[src/rtl/decoder_pkg.sv]
// decoder_pkg: shared enable codes, channel count, scan FSM states and lowest-set-channel helper
package decoder_pkg;
  localparam logic [2:0] EN_ON = 3'b001;
  localparam logic [2:0] EN_OFF = 3'b000;
  localparam int NCH = 8;
  typedef enum logic [1:0] {IDLE, ACTIVE, GAP, DONE} state_t;
  function automatic logic [3:0] lowest_ch(input logic [NCH-1:0] m);
    lowest_ch = '0;
    for (int i = NCH - 1; i >= 0; i--)
      if (m[i]) lowest_ch = {1'b1, 3'(i)};
  endfunction
endpackage

[src/rtl/scan_next_ch.sv]
// scan_next_ch: next scanned channel strictly above the current one, with found flag
module scan_next_ch
  import decoder_pkg::*;
(
  input  logic [NCH-1:0] mask,
  input  logic [2:0]     ch,
  output logic [2:0]     nxt,
  output logic           found
);
  logic [NCH-1:0] above;
  assign above = mask & ~((8'd2 << ch) - 8'd1);
  assign {found, nxt} = lowest_ch(above);
endmodule

[src/rtl/decoder_scan_ctrl.sv]
// decoder_scan_ctrl: break-before-make channel scanner for a 3-to-8 decoder; SCAN_MASK_EN adds the mask port
module decoder_scan_ctrl
  import decoder_pkg::*;
#(
  parameter int DWELL_W = 8
) (
  input  logic               clk,
  input  logic               rst,
  input  logic               start,
  input  logic               stop,
  input  logic [DWELL_W-1:0] dwell,
`ifdef SCAN_MASK_EN
  input  logic [NCH-1:0]     mask,
`endif
  output logic [2:0]         En,
  output logic [2:0]         I,
  output logic               busy,
  output logic               done
);
  state_t state, state_d;
  logic [DWELL_W-1:0] dwell_q, cnt, dwell_m1;
  logic [2:0] first, nxt;
  logic any, nxt_found;
  assign dwell_m1 = (dwell == '0) ? '0 : dwell - DWELL_W'(1);
`ifdef SCAN_MASK_EN
  logic [NCH-1:0] mask_q;
  assign {any, first} = lowest_ch(mask);
  scan_next_ch u_next (.mask(mask_q), .ch(I), .nxt(nxt), .found(nxt_found));
  always_ff @(posedge clk)
    if (rst) mask_q <= '0;
    else if (state == IDLE && state_d != IDLE) mask_q <= mask;
`else
  assign any = 1'b1;
  assign first = 3'd0;
  assign nxt = I + 3'd1;
  assign nxt_found = I != 3'd7;
`endif
  always_comb begin
    state_d = state;
    unique case (state)
      IDLE:    if (start && !stop) state_d = any ? ACTIVE : DONE;
      ACTIVE:  state_d = stop ? IDLE : (cnt == '0 ? GAP : ACTIVE);
      GAP:     state_d = stop ? IDLE : (nxt_found ? ACTIVE : DONE);
      default: state_d = IDLE;
    endcase
  end
  always_ff @(posedge clk)
    if (rst) begin
      state <= IDLE;
      En <= EN_OFF;
      I <= '0;
      busy <= 1'b0;
      done <= 1'b0;
      cnt <= '0;
      dwell_q <= '0;
    end else begin
      state <= state_d;
      En <= state_d == ACTIVE ? EN_ON : EN_OFF;
      busy <= state_d == ACTIVE || state_d == GAP;
      done <= state_d == DONE;
      if (state == IDLE && state_d != IDLE) begin
        dwell_q <= dwell_m1;
        cnt <= dwell_m1;
        if (any) I <= first;
      end else if (state == GAP && state_d == ACTIVE) begin
        cnt <= dwell_q;
        I <= nxt;
      end else if (state == ACTIVE && cnt != '0) cnt <= cnt - DWELL_W'(1);
    end
  a_en_active: assert property (@(posedge clk) disable iff (rst) En == EN_ON |-> state == ACTIVE);
  a_i_stable: assert property (@(posedge clk) disable iff (rst) En == EN_ON |=> (En != EN_ON || $stable(I)));
endmodule
[config.mk]
export PLATFORM = ihp-sg13g2
export DESIGN_NAME = decoder_scan_ctrl
export DESIGN_NICKNAME = d
export VERILOG_FILES = /design/src/rtl/decoder_pkg.sv /design/src/rtl/scan_next_ch.sv /design/src/rtl/decoder_scan_ctrl.sv
export SDC_FILE = /design/constraint.sdc
export NUM_CORES = 1
export LEC_CHECK = 0
export BUFFER_PORTS_ARGS = -buffer_cell sg13g2_buf_2
export CAP_MARGIN = 5
export CORE_UTILIZATION = 60
export CTS_CLUSTER_SIZE = 5
export DETAILED_ROUTE_END_ITERATION = 12
export PLACE_DENSITY = 0.84
export SLEW_MARGIN = 20
export SYNTH_ARGS = -nofsm -noshare
export SYNTH_HDL_FRONTEND = slang
export SYNTH_SLANG_ARGS = --single-unit
[constraint.sdc]
create_clock -name clk -period 2.66 [get_ports clk]
set_input_delay 0.798 -clock clk [delete_from_list [all_inputs] [get_ports clk]]
set_output_delay 0.798 -clock clk [all_outputs]
set_load 0.03 [all_outputs]
[ihp-sg13g2_excerpts/config.mk]
# Excerpt of ihp-sg13g2/config.mk
# The design's config.mk overrides what is set with ?=.
export DONT_USE_CELLS += \
sg13g2_lgcp_1 \
sg13g2_sighold \
sg13g2_slgcp_1 \
sg13g2_dfrbp_2
export IO_PLACER_V ?= Metal2
export IO_PLACER_H ?= Metal3
export CORE_MARGIN ?= 17.5
export PLACE_DENSITY ?= 0.65
export MIN_ROUTING_LAYER    ?= Metal2
export MAX_ROUTING_LAYER    ?= Metal5
[ihp-sg13g2_excerpts/tech.lef]
# Excerpt of ihp-sg13g2/lef/sg13g2_tech.lef
LAYER Metal1
  TYPE ROUTING ;
  DIRECTION HORIZONTAL ;
  PITCH 0.42 ;
  WIDTH 0.16 ;
END Metal1
LAYER Metal2
  TYPE ROUTING ;
  DIRECTION VERTICAL ;
  PITCH 0.48 ;
  WIDTH 0.20 ;
END Metal2
LAYER Metal3
  TYPE ROUTING ;
  DIRECTION HORIZONTAL ;
  PITCH 0.42 ;
  WIDTH 0.20 ;
END Metal3
LAYER Metal4
  TYPE ROUTING ;
  DIRECTION VERTICAL ;
  PITCH 0.48 ;
  WIDTH 0.20 ;
END Metal4
LAYER Metal5
  TYPE ROUTING ;
  DIRECTION HORIZONTAL ;
  PITCH 0.42 ;
  WIDTH 0.20 ;
END Metal5
# Excerpt of ihp-sg13g2/lef/sg13g2_stdcell.lef
SITE CoreSite
  CLASS CORE ;
  SIZE 0.48 BY 3.78 ;
END CoreSite
[ihp-sg13g2_excerpts/setRC.tcl]
# Excerpt of ihp-sg13g2/setRC.tcl
# Resistance in kohm and capacitance in pF, per um of wire. Final timing uses extracted values instead.
set_layer_rc -layer Metal2 -resistance 2.53519E-03 -capacitance 1.69121E-04
set_layer_rc -layer Metal3 -resistance 1.54329E-03 -capacitance 1.82832E-04
set_layer_rc -layer Metal4 -resistance 6.31424E-04 -capacitance 1.66454E-04
set_layer_rc -layer Metal5 -resistance 6.84051E-04 -capacitance 8.57431E-05
set_wire_rc -signal -resistance 2.07259E-03 -capacitance 1.73072E-04
set_wire_rc -clock -resistance 2.48603E-03 -capacitance 1.44812E-04
[ihp-sg13g2_excerpts/cells.lib]
/* Parts of the Liberty data used for synthesis and timing (excerpt, values as in the source).
   Cells: for some kinds of gate, the type with the most instances after synthesis of run 1. It also
   covers part of the worst setup path after synthesis of run 1. Some of that path's arcs have their
   delay table, with only the index points near the path's slews and loads. Where several tables fit
   an arc's edges, the slowest sets its delay; tables that set no delay on this path are left out.
   The other tables are samples, cut to their first index points. Everything else is left out. */
/* ihp-sg13g2/lib/sg13g2_stdcell_typ_1p20V_25C.lib */
library (sg13g2_stdcell_typ_1p20V_25C) {
  delay_model : table_lookup;
  capacitive_load_unit (1,pf);
  leakage_power_unit : "1pW";
  time_unit : "1ns";
  voltage_unit : "1V";
  input_threshold_pct_fall : 50;
  input_threshold_pct_rise : 50;
  nom_temperature : 25;
  nom_voltage : 1.2;
  output_threshold_pct_fall : 50;
  output_threshold_pct_rise : 50;
  slew_lower_threshold_pct_fall : 20;
  slew_lower_threshold_pct_rise : 20;
  slew_upper_threshold_pct_fall : 80;
  slew_upper_threshold_pct_rise : 80;
  operating_conditions (sg13g2_stdcell_typ_1p20V_25C) {
    process : 1;
    temperature : 25;
    voltage : 1.2;
  }
  lu_table_template (TIMING_DELAY_7x7ds1) {
    variable_1 : input_net_transition;
    variable_2 : total_output_net_capacitance;
  }
  power_lut_template (passive_POWER_7x1ds1) {
    variable_1 : input_transition_time;
  }
  cell (sg13g2_a21oi_1) {
    area : 9.072;
    cell_leakage_power : 114.477;
    pin (Y) {
      direction : "output";
      function : "!((A1*A2)+B1)";
      max_capacitance : 0.3;
      timing () {
        related_pin : "A2";
        timing_sense : negative_unate;
        timing_type : combinational;
        cell_fall (TIMING_DELAY_7x7ds1) {
          index_1 ("0.0186, 0.0966");
          index_2 ("0.001, 0.0234");
          values ( \
            "0.0437264, 0.138243", \
            "0.0725252, 0.175583" \
          );
        }
      }
    }
    pin (A1) {
      direction : "input";
      capacitance : 0.00301392;
    }
    pin (A2) {
      direction : "input";
      capacitance : 0.00304949;
    }
    pin (B1) {
      direction : "input";
      capacitance : 0.00287829;
    }
  }
  cell (sg13g2_a221oi_1) {
    area : 14.5152;
    pin (Y) {
      direction : "output";
      function : "!((A1*A2)+(B1*B2)+C1)";
      max_capacitance : 0.3;
      timing () {
        related_pin : "B2";
        timing_sense : negative_unate;
        timing_type : combinational;
        when : "(A1 * !A2 * B1 * !C1)";
        cell_rise (TIMING_DELAY_7x7ds1) {
          index_1 ("0.0186, 0.0966, 0.174");
          index_2 ("0.001, 0.0234");
          values ( \
            "0.107336, 0.3069", \
            "0.136267, 0.33759", \
            "0.157489, 0.364341" \
          );
        }
      }
    }
    pin (A1) {
      direction : "input";
      capacitance : 0.00296655;
    }
    pin (A2) {
      direction : "input";
      capacitance : 0.00300247;
    }
    pin (B1) {
      direction : "input";
      capacitance : 0.00292453;
    }
    pin (B2) {
      direction : "input";
      capacitance : 0.00302059;
    }
    pin (C1) {
      direction : "input";
      capacitance : 0.0028559;
    }
  }
  cell (sg13g2_buf_4) {
    area : 14.5152;
    pin (X) {
      direction : "output";
      function : "A";
      max_capacitance : 1.2;
      timing () {
        related_pin : "A";
        timing_sense : positive_unate;
        timing_type : combinational;
        cell_fall (TIMING_DELAY_7x7ds1) {
          index_1 ("0.0186, 0.0966");
          index_2 ("0.001, 0.0936, 0.156");
          values ( \
            "0.0624446, 0.126646, 0.162059", \
            "0.0998451, 0.165055, 0.200625" \
          );
        }
      }
    }
    pin (A) {
      direction : "input";
      capacitance : 0.00370215;
    }
  }
  cell (sg13g2_dfrbpq_1) {
    area : 48.9888;
    cell_leakage_power : 510.516;
    pin (Q) {
      direction : "output";
      function : "IQ";
      max_capacitance : 0.3;
    }
    pin (CLK) {
      direction : "input";
      capacitance : 0.00276968;
      internal_power () {
        rise_power (passive_POWER_7x1ds1) {
          index_1 ("0.0186, 0.0966, 0.174");
          values ( \
            "0.0110468, 0.0106605, 0.0106869" \
          );
        }
      }
    }
    pin (D) {
      direction : "input";
      capacitance : 0.00141962;
    }
    pin (RESET_B) {
      direction : "input";
      capacitance : 0.00508666;
    }
    ff (IQ,IQN) {
      clear : "RESET_B'";
      clocked_on : "CLK";
      next_state : "D";
    }
  }
  cell (sg13g2_inv_1) {
    area : 5.4432;
    cell_leakage_power : 63.0032;
    pin (Y) {
      direction : "output";
      function : "!(A)";
      max_capacitance : 0.3;
    }
    pin (A) {
      direction : "input";
      capacitance : 0.00286745;
    }
  }
  cell (sg13g2_mux2_2) {
    area : 19.9584;
    pin (X) {
      direction : "output";
      function : "(!S*A0)+(S*A1)";
      max_capacitance : 0.6;
      timing () {
        related_pin : "S";
        timing_sense : negative_unate;
        timing_type : combinational;
        when : "(A0 * !A1)";
        cell_rise (TIMING_DELAY_7x7ds1) {
          index_1 ("0.0186, 0.0966, 0.174");
          index_2 ("0.001, 0.0468, 0.078");
          values ( \
            "0.127595, 0.205286, 0.249364", \
            "0.161034, 0.238787, 0.282912", \
            "0.181965, 0.259622, 0.303755" \
          );
        }
      }
    }
    pin (A0) {
      direction : "input";
      capacitance : 0.00277208;
    }
    pin (A1) {
      direction : "input";
      capacitance : 0.00287527;
    }
    pin (S) {
      direction : "input";
      capacitance : 0.00504218;
    }
  }
  cell (sg13g2_nor2_1) {
    area : 7.2576;
    cell_leakage_power : 82.9235;
    pin (Y) {
      direction : "output";
      function : "!(A+B)";
      max_capacitance : 0.3;
    }
    pin (A) {
      direction : "input";
      capacitance : 0.00304068;
    }
    pin (B) {
      direction : "input";
      capacitance : 0.00291906;
    }
  }
  cell (sg13g2_o21ai_1) {
    area : 9.072;
    cell_leakage_power : 126.64;
    pin (Y) {
      direction : "output";
      function : "!((A1+A2)*B1)";
      max_capacitance : 0.3;
    }
    pin (A1) {
      direction : "input";
      capacitance : 0.00337155;
    }
    pin (A2) {
      direction : "input";
      capacitance : 0.0033406;
    }
    pin (B1) {
      direction : "input";
      capacitance : 0.00320963;
    }
  }
  cell (sg13g2_or3_1) {
    area : 12.7008;
    pin (X) {
      direction : "output";
      function : "(A+B+C)";
      max_capacitance : 0.3;
      timing () {
        related_pin : "C";
        timing_sense : positive_unate;
        timing_type : combinational;
        cell_fall (TIMING_DELAY_7x7ds1) {
          index_1 ("0.0186, 0.0966");
          index_2 ("0.001, 0.0234, 0.039");
          values ( \
            "0.11264, 0.18736, 0.225768", \
            "0.141305, 0.216676, 0.254781" \
          );
        }
      }
    }
    pin (A) {
      direction : "input";
      capacitance : 0.00259423;
    }
    pin (B) {
      direction : "input";
      capacitance : 0.00252763;
    }
    pin (C) {
      direction : "input";
      capacitance : 0.00240308;
    }
  }
  cell (sg13g2_or4_1) {
    area : 14.5152;
    pin (X) {
      direction : "output";
      function : "(A+B+C+D)";
      max_capacitance : 0.3;
      timing () {
        related_pin : "A";
        timing_sense : positive_unate;
        timing_type : combinational;
        cell_fall (TIMING_DELAY_7x7ds1) {
          index_1 ("0.0186, 0.0966");
          index_2 ("0.001, 0.0234");
          values ( \
            "0.186325, 0.273292", \
            "0.21251, 0.299456" \
          );
        }
      }
    }
    pin (A) {
      direction : "input";
      capacitance : 0.00258785;
    }
    pin (B) {
      direction : "input";
      capacitance : 0.00249715;
    }
    pin (C) {
      direction : "input";
      capacitance : 0.00246439;
    }
    pin (D) {
      direction : "input";
      capacitance : 0.00238229;
    }
  }
}
---- Word-level counts from Yosys, hierarchy flattened ----
Index checks and enable logic that the tools add are counted.
word-level totals
  output and inout bits ................... 8
  input port bits ......................... 12
  logic and storage cells ................. 40
  ROM bits ................................ 0
  RAM bits ................................ 0
  latch bits .............................. 0
  memories ................................ 0
  register bits after elaboration ......... 26
cells by class
  eq/ne operators ......................... 6
  shift-type cells ........................ 0
  multiplexer cells ....................... 11
  multipliers ............................. 0
  add/sub/neg operators ................... 3
  bitwise operators ....................... 0
  reductions and logical operators ........ 13
  $lt $le $gt $ge ......................... 0
  divide/modulo/power cells ............... 0
operators by type and width
  cell                 number
  $mux 8               4
  $logic_not 8->1      2
  $sub 8x1->8 const B  2
  $mux 2               5
  $reduce_bool 8->1    1
  $eq 2x2->1 const B   3
  $pmux 2 s3           1
  $eq 2x1->1 const B   2
  $logic_and 1x1->1    4
  $add 3x1->3 const B  1
  $ne 3x3->1 const B   1
  $reduce_bool 3->1    1
  $logic_not 2->1      1
  $reduce_bool 2->1    1
  $reduce_or 2->1      1
  $logic_not 1->1      1
  $logic_or 1x1->1     1
  $mux 1               1

---- Depth between registers and ports, before layout ----
Gate-level depths: netlist of run 1.
  word-level depth ........................ 8
  gate-level depth with buffers ........... 7
  mapped depth without buffers ............ 5

---- Least setup slack after synthesis of run 1 ----
No wires, ideal clock.
  kind .................................... input to register
  from .................................... input port dwell[1]
  to ...................................... register cnt[6]
  cell stages on the path ................. 6
  arrival time ............................ 1552 ps
  path slack .............................. 970 ps
  library setup time ...................... 138 ps
  buffers on the path ..................... 1
  data required time ...................... 2522 ps
  path through ............................ or4_1 -> buf_4 -> or3_1 -> mux2_2 -> a21oi_1 -> a221oi_1
between the ends
  cells in the longest elaborated chain, start to end .. 3
  elaborated cells on any way between the ends .. 4
  those cells by class .................... add/sub: 1; mux: 2; reduce/logical: 1
RTL lines
  element                                                line                     RTL
  start, declared                                        decoder_scan_ctrl.sv:11  input logic [DWELL_W-1:0] dwell,
  $sub 8x1->8 / $logic_not 8->1 (equally long branches)  decoder_scan_ctrl.sv:24  assign dwell_m1 = (dwell == '0) ? '0 : dwell - DWELL_W'(1);
  $mux 8 (*)                                             decoder_scan_ctrl.sv:24
  $mux 8 (*)                                             decoder_scan_ctrl.sv:61  if (state == IDLE && state_d != IDLE) begin
  end signal, assigned                                   decoder_scan_ctrl.sv:63  cnt <= dwell_m1;
  end signal, assigned                                   decoder_scan_ctrl.sv:66  cnt <= dwell_q;
  end signal, assigned                                   decoder_scan_ctrl.sv:68  end else if (state == ACTIVE && cnt != '0) cnt <= cnt - DWELL_W'(1);
  end, declared                                          decoder_scan_ctrl.sv:21  logic [DWELL_W-1:0] dwell_q, cnt, dwell_m1;
Every way passes the cells marked *; elsewhere a longest branch is shown, timed or not.
A chain may end at the register's enable or synchronous reset.

---- Worst setup path in the final report of run 1 ----
  from .................................... input port stop
  to ...................................... register cnt[7]
between the ends
  cells in the longest elaborated chain, start to end .. 8
  elaborated cells on any way between the ends .. 13
  those cells by class .................... eq/ne: 1; mux: 6; reduce/logical: 6
RTL lines
  element            line                     RTL
  start, declared    decoder_scan_ctrl.sv:10  input logic stop,
  $logic_not 1->1    decoder_scan_ctrl.sv:41  IDLE: if (start && !stop) state_d = any ? ACTIVE : DONE;
  $logic_and 1x1->1  decoder_scan_ctrl.sv:41
  $mux 2             decoder_scan_ctrl.sv:41
  $pmux 2 s3 (*)     decoder_scan_ctrl.sv:40  unique case (state)
  $eq 2x1->1         decoder_scan_ctrl.sv:65  end else if (state == GAP && state_d == ACTIVE) begin
  $logic_and 1x1->1  decoder_scan_ctrl.sv:65
  $mux 8             decoder_scan_ctrl.sv:65
  $mux 8             decoder_scan_ctrl.sv:61
Marked as above.

---- Cells and area after synthesis of run 1, for the excerpt's cell types ----
instances and area
  cell                           number  area of all instances (um2)
  dfrbpq_1                       24      1175.7
  nor2_1                         19      137.9
  a21oi_1                        13      117.9
  o21ai_1                        13      117.9
  inv_1                          9       49.0
  a221oi_1                       8       116.1
  buf_4                          2       29.0
  or4_1                          2       29.0
  or3_1                          2       25.4
  mux2_2                         1       20.0
  types not in the excerpt (23)  72      769.2
  total                          165     2587.2

---- Slew, load and delay along the worst setup path after synthesis of run 1 ----
No wires, ideal clock.
launch
  kind .................................... input to register
  arrival at the input port ............... 0.7980 ns
arc by arc
  cell      timing arc  edges         input slew (ns)  load (pF)  cell delay (ns)
  or4_1     A -> X      fall -> fall  0.0000           0.0036     0.1900
  buf_4     A -> X      fall -> fall  0.0438           0.0172     0.0858
  or3_1     C -> X      fall -> fall  0.0290           0.0104     0.1478
  mux2_2    S -> X      fall -> rise  0.0564           0.0062     0.1526
  a21oi_1   A2 -> Y     rise -> fall  0.0345           0.0030     0.0580
  a221oi_1  B2 -> Y     fall -> rise  0.0434           0.0014     0.1202
end of the path
  arrival time ............................ 1.5523 ns
  data required time ...................... 2.5219 ns
  path slack .............................. 0.9696 ns

==> results_dict.tcl, run 1 <==
set metrics [dict create \
    arrival_ns 1.80 \
    htree_num_levels 2 \
    cts_tree "built" \
    netSwitchingFraction 0.200 \
    power.share.combinational 0.156 \
    fillers 188 \
    hold_path.class "flip-flop to flip-flop" \
    drive_gt1_frac 0.133 \
    crit_start "stop" \
    fanout_violations 0 \
    synthSimpleGateAreaFrac 0.243 \
    wl_per_cell_um 20.3 \
    drt_wl_total_mm 4.25 \
    gp_congestion 0.506 \
    cp_data_required_time_ns 2.73 \
    place_inst 205 \
    r2r_cells 7 \
    finalCriticalPeriod_ns 1.74 \
    critPathBufInv 2 \
    boundaryPins 20 \
    path_clk_slew_ns 0.07 \
    finalHoldViolations 0 \
    grt_pass1_vias 1200 \
    ys_seq_elements 24 \
    r2r_end "cnt[7]$_SDFFE_PP0P_" \
    tightest_slew_ns 0.258 \
    syn_area_mm2 0.00259 \
    r2r_slack_ns 1.31 \
    rows 17 \
    portBuffers 17 \
    p_sw_mw 0.151 \
    synth.yosys.seq_area_share 0.454 \
    path_common_cell "and2_1" \
    leakage_nw 95.6 \
    cpPeakStageDelay_ns 0.22 \
    clockRootBuffer "buf_2" \
    dp_hpwl_mm 3.44 \
    max_cap_violations 0 \
    crit_path_cell_trace "buf_2, nor2_1, and2_1, buf_1, and2_1, a21oi_1, a221oi_1" \
    grt_usage 0.0630 \
    finalNonFillerCells 210 \
    cts_buffers 5 \
    hold_buffers 0 \
    drtAntennaViolNets 0 \
    hold_path_end "I[2]$_SDFFE_PP0P_" \
    setup_viol 0 \
    synth_comb_area_leader "simple AND/OR/NAND/NOR gates" \
    cts_buffer_depth 2 \
    fmax_mhz 575 \
    die-area_mm2 0.0101 \
    antenna_cells 0 \
    yosysWarnings 1 \
    drtIter0Drc 82 \
    pwr_density_cell_mw_per_mm2 258 \
    clk_latency_ns 0.20 \
    postCtsSetupBuffers 0 \
    maxSlewViolCount 0 \
    crit_family "simple AND/OR/NAND/NOR gates" \
    fp.dieW_um 101 \
    syn_inst 165 \
    timing.hold.ws_ns 0.310 \
    power_mw 0.755 \
    placed_area_mm2 0.00288 \
    hold_path_depth 2 \
    fin_area_mm2 0.00292 \
    grt_first_pass_wirelength_mm 6.88 \
    yosys.cell_types.count 33 \
    synth-xor-area-share 0.0393 \
    outcome "completed" \
    crit_path_max_fanout 8 \
    seqPwrFrac 0.700 \
    min-delay-start "I[2]$_SDFFE_PP0P_" \
    cp-start-kind "input port" \
    synthMuxAreaShare 0.0217 \
    drc 0 \
    via_count 1246 \
    die_height_um 101 \
    num-nets-final 224 \
    critical_path_class "input port to flip-flop" \
    vdd_drop_max_v 0.00208 \
    numClockSinks 24 \
    avgViaCountPerCell 5.93 \
    crit_slowest_cell "and2_1" \
    grt_max_degree 9 \
    max_slew_margin 0.897 \
    p_clk_frac 0.144 \
    fin_crit_sh 0.654 \
    avgSynthCellArea_um2 15.7 \
    worstReg2RegStart "I[0]$_SDFFE_PP0P_" \
    clock_skew_ns 0.00952 \
    tap-cell-count 0 \
    internal-power_mw 0.604 \
    rsz0062_at_grt "no" \
    coreArea_mm2 0.00419 \
    cts_resized 0 \
    initial_utilization 0.617 \
    area_growth_pct 13.0 \
    overflow 0 \
    antenna_found_initial 0 \
    synth_compound_area_frac 0.177 \
    crit_path_end_kind "flip-flop" \
    setup_tns_ns 0 \
    first_pass_iters 4 \
]
routing by layer:
metal,vias to the layer above,share of wire,wire [um],global-route usage
Metal1,664,-,-,-
Metal3,32,0.44,1870,0.0901
Metal4,0,0.037,158,0
Metal2,550,0.52,2220,0.172
Metal5,-,0,0,0
cells in the mapped netlist:
| library cell | instances | area share |
|---|---|---|
| nor3_1 | 14 | 0.049 |
| or2_1 | 1 | 0.0035 |
| xor2_1 | 1 | 0.0056 |
| nor3_2 | 1 | 0.0063 |
| or4_1 | 2 | 0.011 |
| nand3b_1 | 1 | 0.0049 |
| buf_8 | 1 | 0.0091 |
| nand3_1 | 2 | 0.0070 |
| a221oi_1 | 8 | 0.045 |
| nand2_1 | 6 | 0.017 |
| o21ai_1 | 13 | 0.046 |
| nor2b_1 | 5 | 0.018 |
| dfrbpq_1 | 24 | 0.45 |
| nor4_1 | 2 | 0.0084 |
| buf_1 | 7 | 0.020 |
| mux2_2 | 1 | 0.0077 |
| or2_2 | 1 | 0.0042 |
| a22oi_1 | 4 | 0.017 |
| xnor2_1 | 6 | 0.034 |
| nor4_2 | 2 | 0.017 |
| and2_1 | 3 | 0.011 |
| nand2_2 | 1 | 0.0042 |
| inv_1 | 9 | 0.019 |
| a21o_1 | 5 | 0.025 |
| or3_1 | 2 | 0.0098 |
| a21oi_1 | 13 | 0.046 |
| mux2_1 | 2 | 0.014 |
| nor2_1 | 19 | 0.053 |
| buf_4 | 2 | 0.011 |
| nand2b_1 | 4 | 0.014 |
| and3_1 | 1 | 0.0049 |
| tiehi | 1 | 0.0028 |
| tielo | 1 | 0.0028 |
how the worst max path moves through the flow:
stage | to | cells after the start
2_1_floorplan | cnt[6]$_SDFFE_PP0P_ | 6
3_3_place_gp | cnt[7]$_SDFFE_PP0P_ | 7
3_5_place_dp | cnt[7]$_SDFFE_PP0P_ | 7
4_1_cts | cnt[7]$_SDFFE_PP0P_ | 7
5_1_grt | cnt[7]$_SDFFE_PP0P_ | 7
6_report | cnt[7]$_SDFFE_PP0P_ | 7
metrics by stage:
step                setup slack, ns  utilization
global placement              0.765        0.686
floorplan                     0.970            -
detailed placement            0.744        0.686
global route                  0.871        0.697
finish                        0.921        0.697
CTS                           0.956        0.697
state kept, by name (all words and copies together), names as in the netlist:
signal	count
En	1
I	3
busy	1
cnt	8
done	1
dwell_q	8
state	2
layout make-up:
class | count | area (um2) | area share
repair buffers | 26 | 220 | 0.0751
inverters | 9 | 49.0 | 0.0168
multi-input cells | 120 | 1240 | 0.426
flip-flops and latches | 24 | 1180 | 0.402
tie cells | 26 | 189 | 0.0646
clock buffers | 5 | 45.4 | 0.0155
power by group through the flow:
| stage | combinational, mW | sequential, mW | clock (mW) |
|---|---|---|---|
| global placement | 0.112 | 0.536 | 0 |
| CTS | 0.116 | 0.528 | 0.115 |
| global route | 0.131 | 0.529 | 0.126 |
| detailed placement | 0.116 | 0.538 | 0 |
| floorplan | 0.0912 | 0.535 | 0 |
| finish | 0.118 | 0.529 | 0.109 |
cells in the final DEF (no fill, tap or decap), drive strengths merged, types with 2 or more instances in the layout:
cell type / netlist / final
buf: 10 / 31
dfrbpq: 24 / 24
tiehi: 1 / 24
nor2: 19 / 19
nor3: 15 / 15
a21oi: 13 / 13
o21ai: 13 / 13
inv: 9 / 9
a221oi: 8 / 8
nand2: 7 / 7
xnor2: 6 / 6
nor2b: 5 / 5
a21o: 5 / 5
nand2b: 4 / 4
a22oi: 4 / 4
nor4: 4 / 4
and2: 3 / 3
mux2: 3 / 3
or3: 2 / 2
or4: 2 / 2
nand3: 2 / 2
tielo: 1 / 2
or2: 2 / 2
tightest hold or removal path, stage by stage (launching register included):
cell	delay, ns
dfrbpq_1	0.20
a21oi_1	0.05
nor3_1	0.04
cell families after synthesis:
family / after synthesis
mux: 3
simple gates: 67
buf+inv: 19
flops: 24
compound gates: 43
xor+xnor: 7
other cells: 2
Power figures use the tool's default switching activity.
==> run 2: changes to the inputs <==
--- a/config.mk
+++ b/config.mk
@@ -7,10 +7,10 @@
 export LEC_CHECK = 0
 export BUFFER_PORTS_ARGS = -buffer_cell sg13g2_buf_2
 export CAP_MARGIN = 5
-export CORE_UTILIZATION = 60
+export CORE_UTILIZATION = 52
 export CTS_CLUSTER_SIZE = 5
 export DETAILED_ROUTE_END_ITERATION = 12
-export PLACE_DENSITY = 0.84
+export PLACE_DENSITY = 0.77
 export SLEW_MARGIN = 20
 export SYNTH_ARGS = -nofsm -noshare
 export SYNTH_HDL_FRONTEND = slang
==> constraint.sdc (replaced) <==
create_clock -name clk -period 1.58 [get_ports clk]
set_input_delay 0.474 -clock clk [delete_from_list [all_inputs] [get_ports clk]]
set_output_delay 0.474 -clock clk [all_outputs]
set_load 0.03 [all_outputs]
==> run 2 against run 1 <==
Count of clock-buffer cells in the layout unchanged; setup slack worse by 0.67 ns; flip-flop and latch count unchanged; sequential power up 69%; routed wire length down 0.47%; core utilization down 7.4 points; global-route usage down 0.38 points; final area up 1.6%; highest routed layer unchanged.
==> results_dict.tcl, run 2 (same netlist as run 1, synthesis figures left out) <==
set metrics [dict create \
    finalCriticalPeriod_ns 1.33 \
    boundaryPins 20 \
    coreArea_mm2 0.00477 \
    rsz0062_at_grt "no" \
    wl_per_cell_um 20.1 \
    num-nets-final 225 \
    cts_buffer_depth 2 \
    postCtsSetupBuffers 0 \
    cts_tree "built" \
    die_height_um 106 \
    hold_buffers 0 \
    drt_wl_total_mm 4.23 \
    fanout_violations 0 \
    initial_utilization 0.543 \
    drtAntennaViolNets 0 \
    r2r_slack_ns 0.30 \
    critical_path_class "input port to flip-flop" \
    leakage_nw 121 \
    area_growth_pct 14.8 \
    cts_resized 0 \
    rows 18 \
    grt_usage 0.0592 \
    setup_viol 0 \
    gp_congestion 0.494 \
    portBuffers 17 \
    placed_area_mm2 0.00290 \
    timing.hold.ws_ns 0.303 \
    dp_hpwl_mm 3.38 \
    die-area_mm2 0.0111 \
    cpPeakStageDelay_ns 0.28 \
    grt_first_pass_wirelength_mm 7.32 \
    clockRootBuffer "buf_4" \
    pwr_density_cell_mw_per_mm2 449 \
    antenna_found_initial 0 \
    clock_skew_ns 0.00569 \
    max_cap_violations 0 \
    place_inst 206 \
    crit_family "simple AND/OR/NAND/NOR gates" \
    htree_num_levels 2 \
    grt_pass1_vias 1215 \
    finalHoldViolations 0 \
    fin_area_mm2 0.00297 \
    path_clk_slew_ns 0.05 \
    max_slew_margin 0.892 \
    avgViaCountPerCell 5.81 \
    cp_data_required_time_ns 1.63 \
    layout_common_cells "24 x dfrbpq_1, 24 x tiehi, 20 x buf_2" \
    vdd_drop_max_v 0.00319 \
    fin_crit_sh 0.840 \
    maxSlewViolCount 0 \
    fillers 265 \
    tap-cell-count 0 \
    drive_gt1_frac 0.152 \
    fin_ws_ns 0.253 \
    post-place-ws_ns 0.0579 \
    first_pass_iters 4 \
    arrival_ns 1.38 \
    antenna_cells 0 \
    outcome "completed" \
    clk_latency_ns 0.19 \
    overflow 0 \
    fmax_mhz 754 \
    fp.dieW_um 106 \
    cts_buffers 5 \
    cp-start-kind "input port" \
    finalNonFillerCells 211 \
    crit_path_cell_trace "buf_2, or4_1, or3_1, o21ai_1, a21oi_1, a221oi_1" \
    crit_path_end_kind "flip-flop" \
    tightest_slew_ns 0.272 \
    crit_path_max_fanout 6 \
    hold_path.class "flip-flop to flip-flop" \
    setup_tns_ns 0 \
    via_count 1226 \
    drc 0 \
    reg_top3 "cnt (8), dwell_q (8), I (3)" \
    critPathBufInv 1 \
    drtIter0Drc 89 \
    numClockSinks 24 \
    grt_max_degree 9 \
    crit_slowest_cell "or4_1" \
]
[run 2: cell types whose count changed in the layout (fill, tap and decap cells not counted), sizes merged]
cell and delta:
buf +1
[run 2: final timing paths]
| path | start | endpoint | cells after the start |
|---|---|---|---|
| max | dwell[1] | cnt[5]$_SDFFE_PP0P_ | 6 |
| min | I[2]$_SDFFE_PP0P_ | I[2]$_SDFFE_PP0P_ | 2 |
| max reg2reg | cnt[0]$_SDFFE_PP0P_ | cnt[7]$_SDFFE_PP0P_ | 6 |
| min reg2reg | I[2]$_SDFFE_PP0P_ | I[2]$_SDFFE_PP0P_ | 2 |
[run 2: through the flow]
step	utilization	power, mW
floorplan	-	1.05
global placement	0.608	1.10
detailed placement	0.608	1.10
CTS	0.623	1.34
global route	0.623	1.39
finish	0.623	1.33
[run 2: cell type report]
type,instances,area [um2],share of cell area
Clock buffer,5,72.6,0.0244
Inverter,9,49.0,0.0165
Multi-Input combinational cell,120,1240,0.419
Sequential cell,24,1180,0.396
Tie cell,26,189,0.0635
Timing Repair Buffer,27,240,0.0806
[run 2: where the power goes]
part	total, mW	switching, mW	internal, mW
logic	0.198	0.107	0.0908
registers	0.895	0.0252	0.870
clock network	0.241	0.124	0.117
total	1.33	0.256	1.08
[run 2: worst register-to-register path, stage by stage (launching register included)]
cell      delay [ns]
dfrbpq_1        0.25
nor4_2          0.23
a21oi_1         0.20
nor3_2          0.11
buf_2           0.15
a21oi_1         0.06
a221oi_1        0.14
[run 2: metal layers]
| layer | wire length, um | track usage | vias to the layer above | part of all wire |
|---|---|---|---|---|
| Metal1 | - | - | 665 | - |
| Metal2 | 2260 | 0.152 | 544 | 0.53 |
| Metal3 | 1880 | 0.0917 | 17 | 0.44 |
| Metal4 | 97 | 0.000885 | 0 | 0.023 |
| Metal5 | 0 | 0 | - | 0 |
==> run 3: changes to the inputs <==
--- a/config.mk
+++ b/config.mk
@@ -5,12 +5,13 @@
 export SDC_FILE = /design/constraint.sdc
 export NUM_CORES = 1
 export LEC_CHECK = 0
+export ABC_AREA = 1
 export BUFFER_PORTS_ARGS = -buffer_cell sg13g2_buf_2
 export CAP_MARGIN = 5
-export CORE_UTILIZATION = 52
+export CORE_UTILIZATION = 58
 export CTS_CLUSTER_SIZE = 5
 export DETAILED_ROUTE_END_ITERATION = 12
-export PLACE_DENSITY = 0.77
+export PLACE_DENSITY = 0.81
 export SLEW_MARGIN = 20
 export SYNTH_ARGS = -nofsm -noshare
 export SYNTH_HDL_FRONTEND = slang
==> constraint.sdc (replaced) <==
create_clock -name clk -period 1.3 [get_ports clk]
set_input_delay 0.39 -clock clk [delete_from_list [all_inputs] [get_ports clk]]
set_output_delay 0.39 -clock clk [all_outputs]
set_load 0.03 [all_outputs]
==> run 3 against run 2 <==
The flow now finishes with violations (setup timing); cell count up 46%; count of clock-buffer cells in the layout up 3; setup slack lost 0.34 ns; sequential share of layout area shrank 7.6 points; combinational power increased by 130%; sequential power up 21%; clock power grew 9.5%; synthesized cell count is 24% higher; power up 34%; critical path type is now flip-flop to flip-flop; largest cell class unchanged.
==> results_dict.tcl, run 3 <==
set metrics [dict create \
    num-nets-final 319 \
    syn_inst 204 \
    max_slew_margin 0.908 \
    syn_area_mm2 0.00268 \
    overflow 0 \
    avgViaCountPerCell 5.07 \
    leakage_nw 69.6 \
    cts_buffers 5 \
    path_clk_slew_ns 0.07 \
    hold_path_end "dwell_q[5]$_SDFFE_PP0P_" \
    ys_seq_elements 24 \
    synth.yosys.seq_area_share 0.439 \
    reg_top3 "cnt (8), dwell_q (8), I (3)" \
    cts_buffer_depth 2 \
    outcome "finished, violations left" \
    yosysMostFrequentCell "nand2_1" \
    dp_hpwl_mm 4.13 \
    finalHoldViolations 0 \
    fin_ws_ns -0.0856 \
    fillers 152 \
    fin_crit_sh 1.07 \
    maxSlewViolCount 0 \
    layout_common_cells "58 x buf_1, 37 x nand2_1, 24 x tiehi" \
    r2r_slack_ns -0.09 \
    numClockSinks 24 \
    gp_congestion 0.508 \
    multiInputGateArea_mm2 0.00141 \
    tap-cell-count 0 \
    crit_start "cnt[0]$_SDFFE_PP0P_" \
    htree_num_levels 2 \
    crit_path_end_kind "flip-flop" \
    initial_utilization 0.616 \
    min-delay-start "dwell_q[5]$_SDFFE_PP0P_" \
    cp_data_required_time_ns 1.38 \
    cp-start-kind "flip-flop" \
    first_pass_iters 4 \
    synthTopCellsByArea "dfrbpq_1 44%, nand2_1 14%, nor2_1 7.6%, inv_1 5.5%, a21oi_1 4.4%" \
    yosysWarnings 1 \
    area_growth_pct 37.9 \
    crit_path_max_fanout 8 \
    die_height_um 103 \
    r2r_cells 11 \
    drc 0 \
    r2r_end "cnt[1]$_SDFFE_PP0P_" \
    drive_gt1_frac 0.279 \
    finalCriticalPeriod_ns 1.39 \
    post-place-ws_ns -0.204 \
    arrival_ns 1.47 \
    cts_tree "built" \
    yosys_most_used_dff "dfrbpq_1" \
    wl_per_cell_um 17.9 \
    hold_path_depth 2 \
    antenna_cells 0 \
    via_count 1562 \
    fanout_violations 0 \
    portBuffers 17 \
    pwr_density_cell_mw_per_mm2 484 \
    clk_latency_ns 0.21 \
    clockRootBuffer "buf_2" \
    regArea_mm2 0.00118 \
    hold_buffers 0 \
    grt_first_pass_wirelength_mm 9.06 \
    synth_top_area_frac 0.439 \
    placed_area_mm2 0.00332 \
    drt_wl_total_mm 5.51 \
    timing.hold.ws_ns 0.316 \
    drtAntennaViolNets 0 \
    grt_usage 0.0760 \
    violations "setup timing" \
    rsz0062_at_grt "yes" \
    vdd_drop_max_v 0.00420 \
    avgSynthCellArea_um2 13.1 \
    yosysTopAreaCell "dfrbpq_1" \
    fmax_mhz 722 \
    yosys.cell_types.count 23 \
    layout_commonest_cell "buf_1" \
    antenna_found_initial 0 \
    worstReg2RegStart "cnt[0]$_SDFFE_PP0P_" \
    grt_pass1_vias 1559 \
    grt_max_degree 9 \
    boundaryPins 20 \
    coreArea_mm2 0.00435 \
    fin_area_mm2 0.00369 \
    rows 17 \
    critical_path_class "flip-flop to flip-flop" \
    max_cap_violations 0 \
    tightest_slew_ns 0.230 \
    synthTopCellsByCount "51 x nand2_1, 28 x nor2_1, 27 x inv_1" \
    setup_viol 8 \
    fp.dieW_um 103 \
    drtIter0Drc 97 \
    hold_path.class "flip-flop to flip-flop" \
    die-area_mm2 0.0106 \
    clock_skew_ns 0.0156 \
]
-- run 3: cell count changes after synthesis, sizes merged, moves of 5 or more --
cell	change
a21o	-5
a21oi	+8
a221oi	-8
inv	+18
nand2	+46
nand3	+9
nor2	+10
nor3	-11
o21ai	-5
-- run 3: cell families after synthesis --
| kind of cell | count (synthesis) | share of synthesized area |
|---|---|---|
| and+or+nand+nor | 109 | 0.326 |
| buffers and inverters | 34 | 0.0827 |
| AOI/OAI and AO/OA | 29 | 0.114 |
| DFF | 24 | 0.439 |
| xor gates and xnor gates | 6 | 0.0325 |
| other | 2 | 0.00542 |
-- run 3: worst max path at each step --
stage / end / slack (ns) / cells after the start
2_1_floorplan: cnt[5]$_SDFFE_PP0P_ / -0.05 / 14
3_3_place_gp: cnt[4]$_SDFFE_PP0P_ / -0.16 / 15
5_1_grt: cnt[4]$_SDFFE_PP0P_ / -0.19 / 13
6_report: cnt[1]$_SDFFE_PP0P_ / -0.09 / 11
3_5_place_dp: cnt[4]$_SDFFE_PP0P_ / -0.20 / 15
4_1_cts: cnt[1]$_SDFFE_PP0P_ / -0.06 / 11
-- run 3: timing repair --
action	4_1_cts	5_1_grt
endpoints found under the setup margin	8	18
resized for setup	8	34
setup buffers	17	7
pin swaps	8	22
-- run 3: final cells by class --
type	instances	area share
multi-input combinational	144	0.381
timing repair buffer	79	0.188
inverter	27	0.0423
tie	26	0.0511
sequential	24	0.319
clock buffer	8	0.0182
-- run 3: routing by layer --
metal / GRT usage / wire length, um
Metal5: 0 / 12
Metal4: 0.00965 / 371
Metal3: 0.109 / 2190
Metal2: 0.198 / 2940
-- run 3: through the flow --
stage | TNS [ns] | std cells | total power, mW | util
after floorplan | -0.409 | 228 | 1.34 | -
after global placement | -1.70 | 281 | 1.43 | 0.763
after detailed placement | -2.53 | 281 | 1.45 | 0.763
after CTS | -0.373 | 303 | 1.75 | 0.810
after global routing | -1.65 | 308 | 1.88 | 0.849
final | -0.407 | 308 | 1.79 | 0.849
-- run 3: critical path, cell delays in order (launching register included) --
cell      delay (ns)
dfrbpq_2        0.20
nor2_2          0.08
nand3_1         0.13
nor3_2          0.12
nand3_1         0.14
buf_1           0.11
a21oi_2         0.07
nor2b_2         0.16
buf_8           0.11
nand2b_1        0.07
nand2_2         0.04
a21oi_2         0.03
-- run 3: report_power, final --
group | internal, mW | total, mW | switching (mW)
Combinational | 0.200 | 0.448 | 0.249
Clock | 0.103 | 0.264 | 0.161
Sequential | 1.06 | 1.08 | 0.0173
Total | 1.36 | 1.79 | 0.427
